This design was run with a modified .lib file in place of the original IHP SG13G2 PDK's. Gate delays, capacitances and power were changed (see the excerpt below), so these are not the results of the original IHP SG13G2. The PDK's .lef, .gds and wire RC files are unchanged.

$ cat src/rtl/attn_tile_scheduler_if.sv
// Job / scratchpad / PE-array bundle for attn_tile_scheduler.
//   job_*  : descriptor handshake (valid/ready), source/dest base, tile count
//   mem_*  : 16-bit scratchpad read port (1-cycle latency) and write port
//   pe_*   : PE-array run request, 512-bit operands, 256-bit result, done flag
// Modports: master = scheduler side, slave = environment (host, memory, PE array).
interface attn_tile_scheduler_if #(
  parameter int ADDR_W = 12
);
  logic              job_valid;
  logic              job_ready;
  logic [ADDR_W-1:0] job_src;
  logic [ADDR_W-1:0] job_dst;
  logic [7:0]        job_ntiles;

  logic              mem_rd_en;
  logic [ADDR_W-1:0] mem_rd_addr;
  logic [15:0]       mem_rd_data;
  logic              mem_wr_en;
  logic [ADDR_W-1:0] mem_wr_addr;
  logic [15:0]       mem_wr_data;

  logic              pe_en;
  logic [511:0]      pe_key;
  logic [511:0]      pe_query;
  logic [511:0]      pe_value;
  logic [255:0]      pe_final_res;
  logic              pe_all_done;

  modport master (
    input  job_valid, job_src, job_dst, job_ntiles,
    output job_ready,
    output mem_rd_en, mem_rd_addr,
    input  mem_rd_data,
    output mem_wr_en, mem_wr_addr, mem_wr_data,
    output pe_en, pe_key, pe_query, pe_value,
    input  pe_final_res, pe_all_done
  );

  modport slave (
    output job_valid, job_src, job_dst, job_ntiles,
    input  job_ready,
    input  mem_rd_en, mem_rd_addr,
    output mem_rd_data,
    input  mem_wr_en, mem_wr_addr, mem_wr_data,
    input  pe_en, pe_key, pe_query, pe_value,
    output pe_final_res, pe_all_done
  );
endinterface

$ cat src/rtl/attn_tile_scheduler.sv
// Tile scheduler for the pe_8x8_top attention datapath.
// Per tile: reads 96 scratchpad words into key/query/value operand registers,
// runs the PE array until pe_all_done (or the watchdog expires), then writes
// the 16-word result back. Repeats for job_ntiles tiles.
// Ports:
//   clk, rst_n  : clock, asynchronous active-low reset
//   bus         : attn_tile_scheduler_if.master (job, scratchpad, PE signals)
//   busy        : high in every state except IDLE
//   job_done    : one-cycle pulse at job completion or abort
//   err_timeout : sticky watchdog flag, cleared on the next job accept
module attn_tile_scheduler #(
  parameter int ADDR_W  = 12,
  parameter int TIMEOUT = 255
) (
  input  logic                  clk,
  input  logic                  rst_n,
  attn_tile_scheduler_if.master bus,
  output logic                  busy,
  output logic                  job_done,
  output logic                  err_timeout
);

  localparam int RUN_W = $clog2(TIMEOUT + 1);
  localparam int CNT_W = (RUN_W > 7) ? RUN_W : 7;

  typedef enum logic [2:0] {
    S_IDLE,
    S_LOAD,
    S_RUN,
    S_STORE,
    S_DONE
  } state_t;

  state_t            state_q, state_d;
  logic [CNT_W-1:0]  cnt_q, cnt_d;
  logic [7:0]        tile_q, tile_d;
  logic [7:0]        ntiles_q, ntiles_d;
  logic [ADDR_W-1:0] rd_base_q, rd_base_d;
  logic [ADDR_W-1:0] wr_base_q, wr_base_d;
  logic [511:0]      key_q, key_d;
  logic [511:0]      query_q, query_d;
  logic [511:0]      value_q, value_d;
  logic [255:0]      res_q, res_d;
  logic              err_q, err_d;

  logic              rd_en, wr_en, pe_en, ready, done;
  logic [6:0]        k;

  always_ff @(posedge clk or negedge rst_n) begin
    if (!rst_n) begin
      state_q   <= S_IDLE;
      cnt_q     <= '0;
      tile_q    <= '0;
      ntiles_q  <= '0;
      rd_base_q <= '0;
      wr_base_q <= '0;
      key_q     <= '0;
      query_q   <= '0;
      value_q   <= '0;
      res_q     <= '0;
      err_q     <= 1'b0;
    end else begin
      state_q   <= state_d;
      cnt_q     <= cnt_d;
      tile_q    <= tile_d;
      ntiles_q  <= ntiles_d;
      rd_base_q <= rd_base_d;
      wr_base_q <= wr_base_d;
      key_q     <= key_d;
      query_q   <= query_d;
      value_q   <= value_d;
      res_q     <= res_d;
      err_q     <= err_d;
    end
  end

  always_comb begin
    state_d   = state_q;
    cnt_d     = cnt_q;
    tile_d    = tile_q;
    ntiles_d  = ntiles_q;
    rd_base_d = rd_base_q;
    wr_base_d = wr_base_q;
    key_d     = key_q;
    query_d   = query_q;
    value_d   = value_q;
    res_d     = res_q;
    err_d     = err_q;
    rd_en     = 1'b0;
    wr_en     = 1'b0;
    pe_en     = 1'b0;
    ready     = 1'b0;
    done      = 1'b0;
    // Word index of the data returned this cycle (read issued last cycle).
    k         = cnt_q[6:0] - 7'd1;

    case (state_q)
      S_IDLE: begin
        ready = 1'b1;
        if (bus.job_valid) begin
          rd_base_d = bus.job_src;
          wr_base_d = bus.job_dst;
          ntiles_d  = bus.job_ntiles;
          tile_d    = '0;
          err_d     = 1'b0;
          cnt_d     = '0;
          state_d   = (bus.job_ntiles == 8'd0) ? S_DONE : S_LOAD;
        end
      end

      S_LOAD: begin
        // cnt 0..95 issue reads; cnt 1..96 capture word cnt-1.
        rd_en = (cnt_q < CNT_W'(96));
        if (cnt_q != '0) begin
          // The three operand blocks are 32 words each, so the low five bits
          // of k give the slot within whichever block k falls in.
          if (k < 7'd32)
            key_d[{k[4:0], 4'd0} +: 16] = bus.mem_rd_data;
          else if (k < 7'd64)
            query_d[{k[4:0], 4'd0} +: 16] = bus.mem_rd_data;
          else
            value_d[{k[4:0], 4'd0} +: 16] = bus.mem_rd_data;
        end
        if (cnt_q == CNT_W'(96)) begin
          cnt_d   = CNT_W'(1);
          state_d = S_RUN;
        end else begin
          cnt_d = cnt_q + CNT_W'(1);
        end
      end

      S_RUN: begin
        pe_en = 1'b1;
        if (bus.pe_all_done) begin
          res_d   = bus.pe_final_res;
          cnt_d   = '0;
          state_d = S_STORE;
        end else if (cnt_q == CNT_W'(TIMEOUT)) begin
          err_d   = 1'b1;
          state_d = S_DONE;
        end else begin
          cnt_d = cnt_q + CNT_W'(1);
        end
      end

      S_STORE: begin
        wr_en = 1'b1;
        if (cnt_q == CNT_W'(15)) begin
          cnt_d     = '0;
          tile_d    = tile_q + 8'd1;
          rd_base_d = rd_base_q + ADDR_W'(96);
          wr_base_d = wr_base_q + ADDR_W'(16);
          state_d   = ((tile_q + 8'd1) < ntiles_q) ? S_LOAD : S_DONE;
        end else begin
          cnt_d = cnt_q + CNT_W'(1);
        end
      end

      S_DONE: begin
        done    = 1'b1;
        state_d = S_IDLE;
      end

      default: state_d = S_IDLE;
    endcase
  end

  assign bus.job_ready   = ready;
  assign bus.mem_rd_en   = rd_en;
  assign bus.mem_rd_addr = rd_en ? (rd_base_q + ADDR_W'(cnt_q)) : '0;
  assign bus.mem_wr_en   = wr_en;
  assign bus.mem_wr_addr = wr_en ? (wr_base_q + ADDR_W'(cnt_q[3:0])) : '0;
  assign bus.mem_wr_data = wr_en ? res_q[{cnt_q[3:0], 4'd0} +: 16] : '0;
  assign bus.pe_en       = pe_en;
  assign bus.pe_key      = key_q;
  assign bus.pe_query    = query_q;
  assign bus.pe_value    = value_q;
  assign busy            = (state_q != S_IDLE);
  assign job_done        = done;
  assign err_timeout     = err_q;

endmodule

$ cat src/flat_wrapper.sv
// flat-port wrapper written by rule: the top's interface ports become plain ports
module attn_tile_scheduler_flat 
#(
  parameter int ADDR_W  = 12,
  parameter int TIMEOUT = 255
)
  (clk, rst_n, busy, job_done, err_timeout, bus_job_valid, bus_job_src, bus_job_dst, bus_job_ntiles, bus_job_ready, bus_mem_rd_en, bus_mem_rd_addr, bus_mem_rd_data, bus_mem_wr_en, bus_mem_wr_addr, bus_mem_wr_data, bus_pe_en, bus_pe_key, bus_pe_query, bus_pe_value, bus_pe_final_res, bus_pe_all_done);
  attn_tile_scheduler_if #(.ADDR_W(ADDR_W)) bus_i ();
  input  logic clk;
  input  logic rst_n;
  output logic busy;
  output logic job_done;
  output logic err_timeout;
  input wire logic [$bits(bus_i.job_valid)-1:0] bus_job_valid;
  input wire logic [$bits(bus_i.job_src)-1:0] bus_job_src;
  input wire logic [$bits(bus_i.job_dst)-1:0] bus_job_dst;
  input wire logic [$bits(bus_i.job_ntiles)-1:0] bus_job_ntiles;
  output wire logic [$bits(bus_i.job_ready)-1:0] bus_job_ready;
  output wire logic [$bits(bus_i.mem_rd_en)-1:0] bus_mem_rd_en;
  output wire logic [$bits(bus_i.mem_rd_addr)-1:0] bus_mem_rd_addr;
  input wire logic [$bits(bus_i.mem_rd_data)-1:0] bus_mem_rd_data;
  output wire logic [$bits(bus_i.mem_wr_en)-1:0] bus_mem_wr_en;
  output wire logic [$bits(bus_i.mem_wr_addr)-1:0] bus_mem_wr_addr;
  output wire logic [$bits(bus_i.mem_wr_data)-1:0] bus_mem_wr_data;
  output wire logic [$bits(bus_i.pe_en)-1:0] bus_pe_en;
  output wire logic [$bits(bus_i.pe_key)-1:0] bus_pe_key;
  output wire logic [$bits(bus_i.pe_query)-1:0] bus_pe_query;
  output wire logic [$bits(bus_i.pe_value)-1:0] bus_pe_value;
  input wire logic [$bits(bus_i.pe_final_res)-1:0] bus_pe_final_res;
  input wire logic [$bits(bus_i.pe_all_done)-1:0] bus_pe_all_done;
  assign bus_i.job_valid = bus_job_valid;
  assign bus_i.job_src = bus_job_src;
  assign bus_i.job_dst = bus_job_dst;
  assign bus_i.job_ntiles = bus_job_ntiles;
  assign bus_job_ready = bus_i.job_ready;
  assign bus_mem_rd_en = bus_i.mem_rd_en;
  assign bus_mem_rd_addr = bus_i.mem_rd_addr;
  assign bus_i.mem_rd_data = bus_mem_rd_data;
  assign bus_mem_wr_en = bus_i.mem_wr_en;
  assign bus_mem_wr_addr = bus_i.mem_wr_addr;
  assign bus_mem_wr_data = bus_i.mem_wr_data;
  assign bus_pe_en = bus_i.pe_en;
  assign bus_pe_key = bus_i.pe_key;
  assign bus_pe_query = bus_i.pe_query;
  assign bus_pe_value = bus_i.pe_value;
  assign bus_i.pe_final_res = bus_pe_final_res;
  assign bus_i.pe_all_done = bus_pe_all_done;
  attn_tile_scheduler #(.ADDR_W(ADDR_W), .TIMEOUT(TIMEOUT)) u_core (.clk(clk), .rst_n(rst_n), .bus(bus_i), .busy(busy), .job_done(job_done), .err_timeout(err_timeout));
endmodule
$ cat config.mk
export PLATFORM = ihp-sg13g2
export DESIGN_NAME = attn_tile_scheduler_flat
export DESIGN_NICKNAME = d
export VERILOG_FILES = /design/src/rtl/attn_tile_scheduler_if.sv /design/src/rtl/attn_tile_scheduler.sv /design/src/flat_wrapper.sv
export SDC_FILE = /design/constraint.sdc
export NUM_CORES = 2
export LEC_CHECK = 0
export BUFFER_PORTS_ARGS = -buffer_cell sg13g2_buf_2
export CAP_MARGIN = 5
export CORE_AREA = 20 20 633 636
export CTS_BUF_LIST = sg13g2_buf_4 sg13g2_buf_8 sg13g2_buf_16
export CTS_CLUSTER_DIAMETER = 150
export DETAILED_ROUTE_END_ITERATION = 16
export DIE_AREA = 0 0 653 656
export HOLD_SLACK_MARGIN = 0.08
export LIB_FILES = /design/modified/sg13g2_stdcell_typ_1p20V_25C.lib
export PLACE_DENSITY = 0.58
export SLEW_MARGIN = 15
export SYNTH_ARGS = -nofsm -noshare
export SYNTH_HDL_FRONTEND = slang
export SYNTH_SLANG_ARGS = --single-unit
$ cat constraint.sdc
create_clock -name clk -period 4 [get_ports clk]
set_clock_uncertainty 0.1 [all_clocks]
set_input_delay 1.2 -clock clk [delete_from_list [all_inputs] [get_ports clk]]
set_output_delay 1.2 -clock clk [all_outputs]
set_load 0.03 [all_outputs]
$ cat ihp-sg13g2_excerpts/config.mk
# Excerpt of ihp-sg13g2/config.mk
# The design's config.mk overrides what is set with ?=.
export DONT_USE_CELLS += \
sg13g2_lgcp_1 \
sg13g2_sighold \
sg13g2_slgcp_1 \
sg13g2_dfrbp_2
export IO_PLACER_V ?= Metal2
export IO_PLACER_H ?= Metal3
export CORE_MARGIN ?= 17.5
export PLACE_DENSITY ?= 0.65
export MIN_ROUTING_LAYER    ?= Metal2
export MAX_ROUTING_LAYER    ?= Metal5
$ cat ihp-sg13g2_excerpts/tech.lef
# Excerpt of ihp-sg13g2/lef/sg13g2_tech.lef
LAYER Metal1
  TYPE ROUTING ;
  DIRECTION HORIZONTAL ;
  PITCH 0.42 ;
  WIDTH 0.16 ;
END Metal1
LAYER Metal2
  TYPE ROUTING ;
  DIRECTION VERTICAL ;
  PITCH 0.48 ;
  WIDTH 0.20 ;
END Metal2
LAYER Metal3
  TYPE ROUTING ;
  DIRECTION HORIZONTAL ;
  PITCH 0.42 ;
  WIDTH 0.20 ;
END Metal3
LAYER Metal4
  TYPE ROUTING ;
  DIRECTION VERTICAL ;
  PITCH 0.48 ;
  WIDTH 0.20 ;
END Metal4
LAYER Metal5
  TYPE ROUTING ;
  DIRECTION HORIZONTAL ;
  PITCH 0.42 ;
  WIDTH 0.20 ;
END Metal5
# Excerpt of ihp-sg13g2/lef/sg13g2_stdcell.lef
SITE CoreSite
  CLASS CORE ;
  SIZE 0.48 BY 3.78 ;
END CoreSite
$ cat ihp-sg13g2_excerpts/setRC.tcl
# Excerpt of ihp-sg13g2/setRC.tcl
# Resistance in kohm and capacitance in pF, per um of wire. Final timing uses extracted values instead.
set_layer_rc -layer Metal2 -resistance 2.53519E-03 -capacitance 1.69121E-04
set_layer_rc -layer Metal3 -resistance 1.54329E-03 -capacitance 1.82832E-04
set_layer_rc -layer Metal4 -resistance 6.31424E-04 -capacitance 1.66454E-04
set_layer_rc -layer Metal5 -resistance 6.84051E-04 -capacitance 8.57431E-05
set_wire_rc -signal -resistance 2.07259E-03 -capacitance 1.73072E-04
set_wire_rc -clock -resistance 2.48603E-03 -capacitance 1.44812E-04
$ cat ihp-sg13g2_excerpts/modified/cells.lib
/* modified .lib (not the original values) */
/* Excerpt of the modified library that the flow read. It holds, for a selection of cell families,
   the type with the most total area after synthesis. It also covers part of the worst setup path
   after synthesis. Delay tables are given for some arcs of that path, cut to the rows and columns
   near its slews and loads. Of an arc's conditions, only those that set its delay on the path are
   kept. The other tables are samples, cut to their first index points. Other cells, attributes and
   tables are omitted. */
/* /design/modified/sg13g2_stdcell_typ_1p20V_25C.lib (modified) */
library (sg13g2_stdcell_typ_1p20V_25C) {
  delay_model : table_lookup;
  capacitive_load_unit (1,pf);
  leakage_power_unit : "1pW";
  time_unit : "1ns";
  voltage_unit : "1V";
  input_threshold_pct_fall : 50;
  input_threshold_pct_rise : 50;
  nom_voltage : 1.2;
  output_threshold_pct_fall : 50;
  output_threshold_pct_rise : 50;
  slew_lower_threshold_pct_fall : 20;
  slew_lower_threshold_pct_rise : 20;
  slew_upper_threshold_pct_fall : 80;
  slew_upper_threshold_pct_rise : 80;
  power_lut_template (POWER_7x7ds1) {
    variable_1 : input_transition_time;
    variable_2 : total_output_net_capacitance;
  }
  lu_table_template (TIMING_DELAY_7x7ds1) {
    variable_1 : input_net_transition;
    variable_2 : total_output_net_capacitance;
  }
  power_lut_template (passive_POWER_7x1ds1) {
    variable_1 : input_transition_time;
  }
  cell (sg13g2_a21oi_1) {
    area : 9.072;
    cell_leakage_power : 138.517;
    pin (Y) {
      direction : "output";
      function : "!((A1*A2)+B1)";
    }
    pin (A1) {
      direction : "input";
      capacitance : 0.00316462;
    }
    pin (A2) {
      direction : "input";
      capacitance : 0.00320196;
    }
    pin (B1) {
      direction : "input";
      capacitance : 0.0030222;
    }
  }
  cell (sg13g2_a221oi_1) {
    area : 14.5152;
    pin (Y) {
      direction : "output";
      function : "!((A1*A2)+(B1*B2)+C1)";
      timing () {
        related_pin : "C1";
        timing_sense : negative_unate;
        timing_type : combinational;
        when : "(A1 * !A2 * !B1 * !B2)";
        cell_fall (TIMING_DELAY_7x7ds1) {
          index_1 ("0.0966, 0.174, 0.3294");
          index_2 ("0.001, 0.0234, 0.039");
          values ( \
            "0.0487307, 0.119488, 0.155822", \
            "0.0619351, 0.153526, 0.196058", \
            "0.079179, 0.20487, 0.259055" \
          );
        }
      }
    }
    pin (A1) {
      direction : "input";
      capacitance : 0.00311488;
    }
    pin (A2) {
      direction : "input";
      capacitance : 0.00315259;
    }
    pin (B1) {
      direction : "input";
      capacitance : 0.00307076;
    }
    pin (B2) {
      direction : "input";
      capacitance : 0.00317162;
    }
    pin (C1) {
      direction : "input";
      capacitance : 0.0029987;
    }
  }
  cell (sg13g2_and2_1) {
    area : 9.072;
    cell_leakage_power : 145.867;
    pin (X) {
      direction : "output";
      function : "(A*B)";
      timing () {
        related_pin : "B";
        timing_sense : positive_unate;
        timing_type : combinational;
        cell_rise (TIMING_DELAY_7x7ds1) {
          index_1 ("0.0966, 0.174, 0.3294");
          index_2 ("0.001, 0.0234");
          values ( \
            "0.0916038, 0.154273", \
            "0.110574, 0.174321", \
            "0.137938, 0.203956" \
          );
        }
      }
    }
    pin (A) {
      direction : "input";
      capacitance : 0.00350873;
    }
    pin (B) {
      direction : "input";
      capacitance : 0.00349985;
    }
  }
  cell (sg13g2_buf_16) {
    area : 45.36;
    pin (X) {
      direction : "output";
      function : "A";
      timing () {
        related_pin : "A";
        timing_sense : positive_unate;
        timing_type : combinational;
        cell_rise (TIMING_DELAY_7x7ds1) {
          index_1 ("0.0186, 0.0966, 0.174");
          index_2 ("0.001, 0.3744");
          values ( \
            "0.0363802, 0.0844623", \
            "0.0608465, 0.109704", \
            "0.0767169, 0.126885" \
          );
        }
      }
    }
    pin (A) {
      direction : "input";
      capacitance : 0.0194369;
    }
  }
  cell (sg13g2_buf_2) {
    area : 9.072;
    cell_leakage_power : 141.605;
    pin (X) {
      direction : "output";
      function : "A";
    }
    pin (A) {
      direction : "input";
      capacitance : 0.00298596;
    }
  }
  cell (sg13g2_dfrbpq_1) {
    area : 48.9888;
    cell_leakage_power : 413.518;
    pin (Q) {
      direction : "output";
      function : "IQ";
      timing () {
        related_pin : "CLK";
        timing_sense : non_unate;
        timing_type : rising_edge;
        cell_rise (TIMING_DELAY_7x7ds1) {
          index_1 ("0.0186, 0.0966");
          index_2 ("0.001, 0.0234");
          values ( \
            "0.114108, 0.161736", \
            "0.141535, 0.189582" \
          );
        }
      }
    }
    pin (CLK) {
      direction : "input";
      capacitance : 0.00376676;
      internal_power () {
        rise_power (passive_POWER_7x1ds1) {
          index_1 ("0.0186, 0.0966, 0.174");
          values ( \
            "0.0142504, 0.013752, 0.0137861" \
          );
        }
      }
    }
    pin (D) {
      direction : "input";
      capacitance : 0.00193068;
    }
    pin (RESET_B) {
      direction : "input";
      capacitance : 0.00691786;
    }
    ff (IQ,IQN) {
      clear : "RESET_B'";
      clocked_on : "CLK";
      next_state : "D";
    }
  }
  cell (sg13g2_inv_1) {
    area : 5.4432;
    cell_leakage_power : 53.5527;
    pin (Y) {
      direction : "output";
      function : "!(A)";
      timing () {
        related_pin : "A";
        timing_sense : negative_unate;
        timing_type : combinational;
        cell_rise (TIMING_DELAY_7x7ds1) {
          index_1 ("0.0186, 0.0966");
          index_2 ("0.001, 0.0234, 0.039");
          values ( \
            "0.0226212, 0.0933866, 0.140951", \
            "0.0438167, 0.140117, 0.189576" \
          );
        }
      }
    }
    pin (A) {
      direction : "input";
      capacitance : 0.00306817;
    }
  }
  cell (sg13g2_mux2_1) {
    area : 18.144;
    cell_leakage_power : 150.267;
    pin (X) {
      direction : "output";
      function : "(!S*A0)+(S*A1)";
      timing () {
        related_pin : "A0";
        timing_sense : positive_unate;
        timing_type : combinational;
        cell_rise (TIMING_DELAY_7x7ds1) {
          index_1 ("0.0186, 0.0966");
          index_2 ("0.001, 0.0234, 0.039");
          values ( \
            "0.0606548, 0.114873, 0.148953", \
            "0.08792, 0.142394, 0.176548" \
          );
        }
      }
    }
    pin (A0) {
      direction : "input";
      capacitance : 0.00380935;
    }
    pin (A1) {
      direction : "input";
      capacitance : 0.00395192;
    }
    pin (S) {
      direction : "input";
      capacitance : 0.00691892;
    }
  }
  cell (sg13g2_nand2_1) {
    area : 7.2576;
    cell_leakage_power : 105.619;
    pin (Y) {
      direction : "output";
      function : "!(A*B)";
      timing () {
        related_pin : "A";
        timing_sense : negative_unate;
        timing_type : combinational;
        cell_rise (TIMING_DELAY_7x7ds1) {
          index_1 ("0.0186, 0.0966");
          index_2 ("0.001, 0.0234, 0.039");
          values ( \
            "0.0168113, 0.0642766, 0.096271", \
            "0.0323421, 0.0958396, 0.128975" \
          );
        }
      }
      internal_power () {
        related_pin : "B";
        rise_power (POWER_7x7ds1) {
          index_1 ("0.0186, 0.0966");
          index_2 ("0.001, 0.0234, 0.039");
          values ( \
            "0.00255114, 0.0027441, 0.00271182", \
            "0.00235163, 0.00256606, 0.00257286" \
          );
        }
      }
    }
    pin (A) {
      direction : "input";
      capacitance : 0.00415574;
    }
    pin (B) {
      direction : "input";
      capacitance : 0.00428849;
    }
  }
  cell (sg13g2_nor2_1) {
    area : 7.2576;
    cell_leakage_power : 74.6312;
    pin (Y) {
      direction : "output";
      function : "!(A+B)";
      timing () {
        related_pin : "B";
        timing_sense : negative_unate;
        timing_type : combinational;
        cell_rise (TIMING_DELAY_7x7ds1) {
          index_1 ("0.0186, 0.0966");
          index_2 ("0.001, 0.0234, 0.039");
          values ( \
            "0.0315449, 0.149417, 0.2296", \
            "0.0519033, 0.180837, 0.261109" \
          );
        }
      }
    }
    pin (A) {
      direction : "input";
      capacitance : 0.00422655;
    }
    pin (B) {
      direction : "input";
      capacitance : 0.00405749;
    }
  }
  cell (sg13g2_o21ai_1) {
    area : 9.072;
    cell_leakage_power : 82.316;
    pin (Y) {
      direction : "output";
      function : "!((A1+A2)*B1)";
      timing () {
        related_pin : "A1";
        timing_sense : negative_unate;
        timing_type : combinational;
        cell_rise (TIMING_DELAY_7x7ds1) {
          index_1 ("0.0186, 0.0966, 0.174");
          index_2 ("0.001, 0.0234");
          values ( \
            "0.0447838, 0.14983", \
            "0.0638834, 0.171541", \
            "0.0763023, 0.190123" \
          );
        }
      }
      internal_power () {
        related_pin : "B1";
        rise_power (POWER_7x7ds1) {
          index_1 ("0.0186, 0.0966, 0.174");
          index_2 ("0.001, 0.0234");
          values ( \
            "0.00226124, 0.00294696", \
            "0.00205646, 0.00263182", \
            "0.00225444, 0.00243867" \
          );
        }
      }
    }
    pin (A1) {
      direction : "input";
      capacitance : 0.00387728;
    }
    pin (A2) {
      direction : "input";
      capacitance : 0.00384169;
    }
    pin (B1) {
      direction : "input";
      capacitance : 0.00369107;
    }
  }
  cell (sg13g2_or2_1) {
    area : 9.072;
    cell_leakage_power : 85.0223;
    pin (X) {
      direction : "output";
      function : "(A+B)";
      timing () {
        related_pin : "A";
        timing_sense : positive_unate;
        timing_type : combinational;
        cell_rise (TIMING_DELAY_7x7ds1) {
          index_1 ("0.0186, 0.0966");
          index_2 ("0.001, 0.0234");
          values ( \
            "0.037202, 0.0807451", \
            "0.0617301, 0.105618" \
          );
        }
      }
    }
    pin (A) {
      direction : "input";
      capacitance : 0.00343156;
    }
    pin (B) {
      direction : "input";
      capacitance : 0.003193;
    }
  }
  cell (sg13g2_xnor2_1) {
    area : 14.5152;
    cell_leakage_power : 249.302;
    pin (Y) {
      direction : "output";
      function : "!(A^B)";
      timing () {
        related_pin : "B";
        timing_sense : non_unate;
        timing_type : combinational;
        cell_fall (TIMING_DELAY_7x7ds1) {
          index_1 ("0.0186, 0.0966, 0.174");
          index_2 ("0.001, 0.0234");
          values ( \
            "0.0279519, 0.0918215", \
            "0.0452455, 0.11629", \
            "0.0558263, 0.137137" \
          );
        }
      }
    }
    pin (A) {
      direction : "input";
      capacitance : 0.00579044;
    }
    pin (B) {
      direction : "input";
      capacitance : 0.00524096;
    }
  }
}
The following results are with the modified .lib, not the original.
# --- Cells and area after synthesis, for the excerpt's cell types ---
synth_cells_by_type:
  columns: ["cell", "n", "total_area_um2"]
  rows:
  - ["dfrbpq_1", 1844, 90335.3]
  - ["o21ai_1", 1438, 13045.5]
  - ["nand2_1", 1556, 11292.8]
  - ["mux2_1", 443, 8037.8]
  - ["buf_2", 292, 2649.0]
  - ["nor2_1", 89, 645.9]
  - ["and2_1", 56, 508.0]
  - ["xnor2_1", 27, 391.9]
  - ["a21oi_1", 31, 281.2]
  - ["inv_1", 30, 163.3]
  - ["or2_1", 12, 108.9]
  - ["a221oi_1", 6, 87.1]
  - ["buf_16", 1, 45.4]
  - ["other types (25)", 589, 7707.0]
  - ["all cells", 6414, 135299.2]

# --- Cell delays on the worst setup path before layout ---
# OpenSTA, ideal clock, no wires.
synth_path_start:
  kind: "reg-to-output"
  launch_clk_at_ns: 0.0000
synth_arcs:
  columns: ["cell", "arc", "edges", "input_slew_ns", "load_pF", "cell_delay_ns"]
  rows:
  - ["dfrbpq_1", "CLK to Q", "rise to rise", 0.0000, 0.0198, 0.1474]
  - ["buf_16", "A to X", "rise to rise", 0.0651, 0.0197, 0.0534]
  - ["a22oi_1", "A2 to Y", "rise to fall", 0.0137, 0.0075, 0.0719]
  - ["and2_1", "B to X", "fall to fall", 0.0665, 0.0031, 0.0800]
  - ["a221oi_1", "B2 to Y", "fall to rise", 0.0204, 0.0090, 0.1738]
  - ["a221oi_1", "C1 to Y", "rise to fall", 0.1749, 0.0080, 0.0906]
  - ["nor4_2", "B to Y", "fall to rise", 0.0963, 0.0236, 0.2384]
  - ["and2_1", "B to X", "rise to rise", 0.2305, 0.0094, 0.1449]
  - ["xnor2_1", "B to Y", "rise to fall", 0.0501, 0.0040, 0.0438]
  - ["nor2_1", "B to Y", "fall to rise", 0.0328, 0.0300, 0.1891]
synth_path_end:
  arrival_ns: 1.2332
  required_ns: 2.7000
  slack_ns: 1.4668

The following results are with the modified .lib, not the original.
==> metrics.txt <==
result of the run finished with violations; failing checks fanout limit; final standard cell area without fillers between 150,000 and 200,000 µm²; clock slew at reported path FFs about 0.020 ns; total core area 375,000 µm²; Setup violations, final 0; total of hold buffers inserted after clock tree synthesis 0; Pleak between 15,000 and 20,000 nW; instance area after placement 154,000 µm²; data arrival time of the critical path 2.10 ns; die outline width around 650 µm; largest net degree at the start of global routing 17; share of post-route cells with drive strength above 1 0.254; number of nets with antenna violations after detailed routing 0; post-synthesis xor/xnor area fraction 0.00322; max-slew violations 0; relative area change from synthesis to final layout 25.3%; proportion of synthesized area in mux cells 0.0819; count of unique library cells instantiated by Yosys 38; count of TritonRoute iterations in the first routing pass 5; Warnings, synthesis 1; Critical Setup Path Class reg -> out; maximum clock path buffer count 4; total count of hold-check failures in the final report 0; number of H-tree levels 6; wire length of the first global-routing pass slightly above 600,000 µm; WP data required around 2.7 ns; area fraction of the dominant cell type after synthesis 0.668; setup TNS 0 ns; gr usage total 0.133; NumNets Final roughly 9,300; buffers added on ports 1,890; weighted congestion reported at the end of routability-driven placement ~0.64; DRT Wirelength roughly 460,000 µm; total vias in the final route ~60,000; cell types occupying the most area after synthesis dfrbpq_1, o21ai_1, nand2_1; number of global-route vias before repair ~60,000; max capacitance violation total 0; CTS tree done; TAP cells 0; combinational family with the most area after synthesis compound AO/OA/AOI/OAI gates; peak supply drop ~24 mV; minimum clock period 3.40 ns; most used flip-flop cell after synthesis dfrbpq_1; largest fanout on the critical path 8; compound-cell area share of the yosys netlist 0.101; number of max-fanout violations in the final report 1; buffer cell driving the clock tree root buf_16; post-synthesis instance total between 6,000 and 7,000; post-synth top area cell dfrbpq_1; endpoint type of the worst setup path output pin; number of synthesized register bits between 1,500 and 2,000; combined area of all synthesized cells roughly 140,000 µm²; Post-Syn Area per Cell between 20 and 25 µm²; RSZ-0062 raised after global routing false; Startpoint Class flip-flop; HPWL Detailed roughly 380,000 µm; number of sinks driven by the clock tree approximately 1,800; power density of the placed cells approximately 380 nW/µm²; Starting DRT DRC Count just under 4,000; Hold Path Class reg -> reg; clock insertion delay at the later pin of the skew report around 0.29 ns; crit share post-route 0.850; die area between 400,000 and 500,000 µm²; number of setup buffers added after CTS 0; Die Ht roughly 660 µm; tightest slew margin relative to the limit 0.638; post-synthesis sequential area ratio 0.668; row cnt roughly 160; initial antenna violation count 6; CTS-repair resized insts 0; Vias per Instance roughly 6.7; gr ovfl total 0; Num CTS Buffers 314; slew at the pin closest to its max-slew limit about 0.9 ns; fraction of the mapped netlist area in simple logic gates 0.101; I/O pin count 1,891; highest clock rate between 200 and 300 MHz; initial standard-cell utilization of the core 0.361; post-DR wirelength/cell ~52 µm; number of nets produced by synthesis around 6,700; remaining design rule violation count 0
[Yosys cell counts (3+ instances only)]
cell,count
a21o_1,7
a21oi_1,31
a221oi_1,6
a22oi_1,15
and2_1,56
and3_1,3
buf_1,319
buf_2,292
buf_4,49
buf_8,11
dfrbpq_1,1844
inv_1,30
mux2_1,443
mux4_1,80
nand2_1,1556
nand2b_1,19
nand3_1,25
nand3b_1,3
nand4_1,5
nor2_1,89
nor2b_1,8
nor3_1,20
nor4_1,4
o21ai_1,1438
or2_1,12
or3_1,6
xnor2_1,27
xor2_1,3
[cells in the final DEF, fill, tap and decap left out, drive strengths merged, types with 5 or more instances in the layout]
master / synthesis / routed
nor4: 5 / 5
o21ai: 1438 / 1438
inv: 30 / 33
and2: 56 / 56
nand2: 1557 / 1557
nor2b: 10 / 10
a22oi: 15 / 15
a21oi: 32 / 32
a221oi: 6 / 6
a21o: 7 / 7
mux2: 443 / 443
or2: 12 / 12
mux4: 80 / 80
buf: 672 / 3263
nor3: 22 / 22
dfrbpq: 1844 / 1844
xnor2: 27 / 27
or3: 6 / 6
nand2b: 20 / 20
nand4: 5 / 5
nand3: 25 / 25
nor2: 90 / 90
[critical path, cell delays in order (launching register included)]
cell	delay (ns)
dfrbpq_1	0.18
buf_2	0.17
buf_1	0.26
buf_1	0.28
buf_1	0.27
mux4_1	0.27
mux4_1	0.20
and2_1	0.09
buf_2	0.08
[report_power, final]
part	internal (mW)	total (mW)	switching [mW]
Clock	15.2	22.3	7.10
Combinational	2.59	7.72	5.13
Sequential	33.1	34.1	1.06
Total	50.8	64.2	13.3
[cell type report]
type | count | area (µm²)
Clock inverter | 3 | 47.2
Fill cell | 21400 | 206000
Inverter | 30 | 163
Clock buffer | 338 | 15300
Timing Repair Buffer | 2925 | 24800
Sequential cell | 1844 | 90300
Antenna cell | 3 | 16.3
Multi-Input combinational cell | 3868 | 38800
[kinds of logic (layout without fill, tap and decap cells)]
logic type	count (synthesis)	in the layout
AO/OA/AOI/OAI	1498	1498
XOR/XNOR	30	30
buffers and inverters	702	3296
flip-flops	1844	1844
multiplexers	523	523
other	0	3
AND/OR/NAND/NOR	1817	1817
[registers in the layout (all words and copies together), names as in the netlist]
register and count:
u_core.rd_base_q 12, u_core.wr_base_q 12, u_core.res_q 256, u_core.tile_q 8, u_core.err_timeout 1, u_core.cnt_q 8, u_core.state_q 3, u_core.bus.pe_query 512
u_core.ntiles_q 8, u_core.bus.pe_key 512, u_core.bus.pe_value 512
[path summary, 6_finish.rpt]
kind	startpoint	endpoint	slack, ns	cells after the start
hold / removal	u_core.bus.pe_key[85]$_DFFE_PN0P_	u_core.bus.pe_key[85]$_DFFE_PN0P_	0.10	2
max in group asynchronous	rst_n	u_core.bus.pe_value[231]$_DFFE_PN0P_	1.80	6
min in group asynchronous	rst_n	u_core.bus.pe_query[328]$_DFFE_PN0P_	1.17	2
setup / recovery	u_core.cnt_q[0]$_DFFE_PN0P_	bus_mem_wr_data[4]	0.60	8
setup reg to reg	u_core.cnt_q[3]$_DFFE_PN0P_	u_core.bus.pe_value[252]$_DFFE_PN0P_	1.42	12
hold reg to reg	u_core.bus.pe_key[85]$_DFFE_PN0P_	u_core.bus.pe_key[85]$_DFFE_PN0P_	0.10	2
[metal layers]
| metal | track usage | routed length (µm) | vias up |
|---|---|---|---|
| Metal5 | 0.000352 | 563 | - |
| Metal4 | 0.00499 | 17700 | 35 |
| Metal3 | 0.234 | 225000 | 1622 |
| Metal2 | 0.296 | 221000 | 30200 |
| Metal1 | - | - | 28300 |
[stage by stage]
stage	power [mW]	setup slack (ns)	hold slack [ns]	instances	util
2_1_floorplan	38.2	1.47	0.110	6414	-
6_report	64.2	0.602	0.103	9011	0.452
3_3_place_gp	41.9	0.939	0.0970	8667	0.411
4_1_cts	64.1	0.405	0.103	9008	0.452
3_5_place_dp	42.0	0.893	0.100	8667	0.411
5_1_grt	65.5	0.324	0.110	9008	0.452
Note: power is estimated with default switching activity, not from simulation.
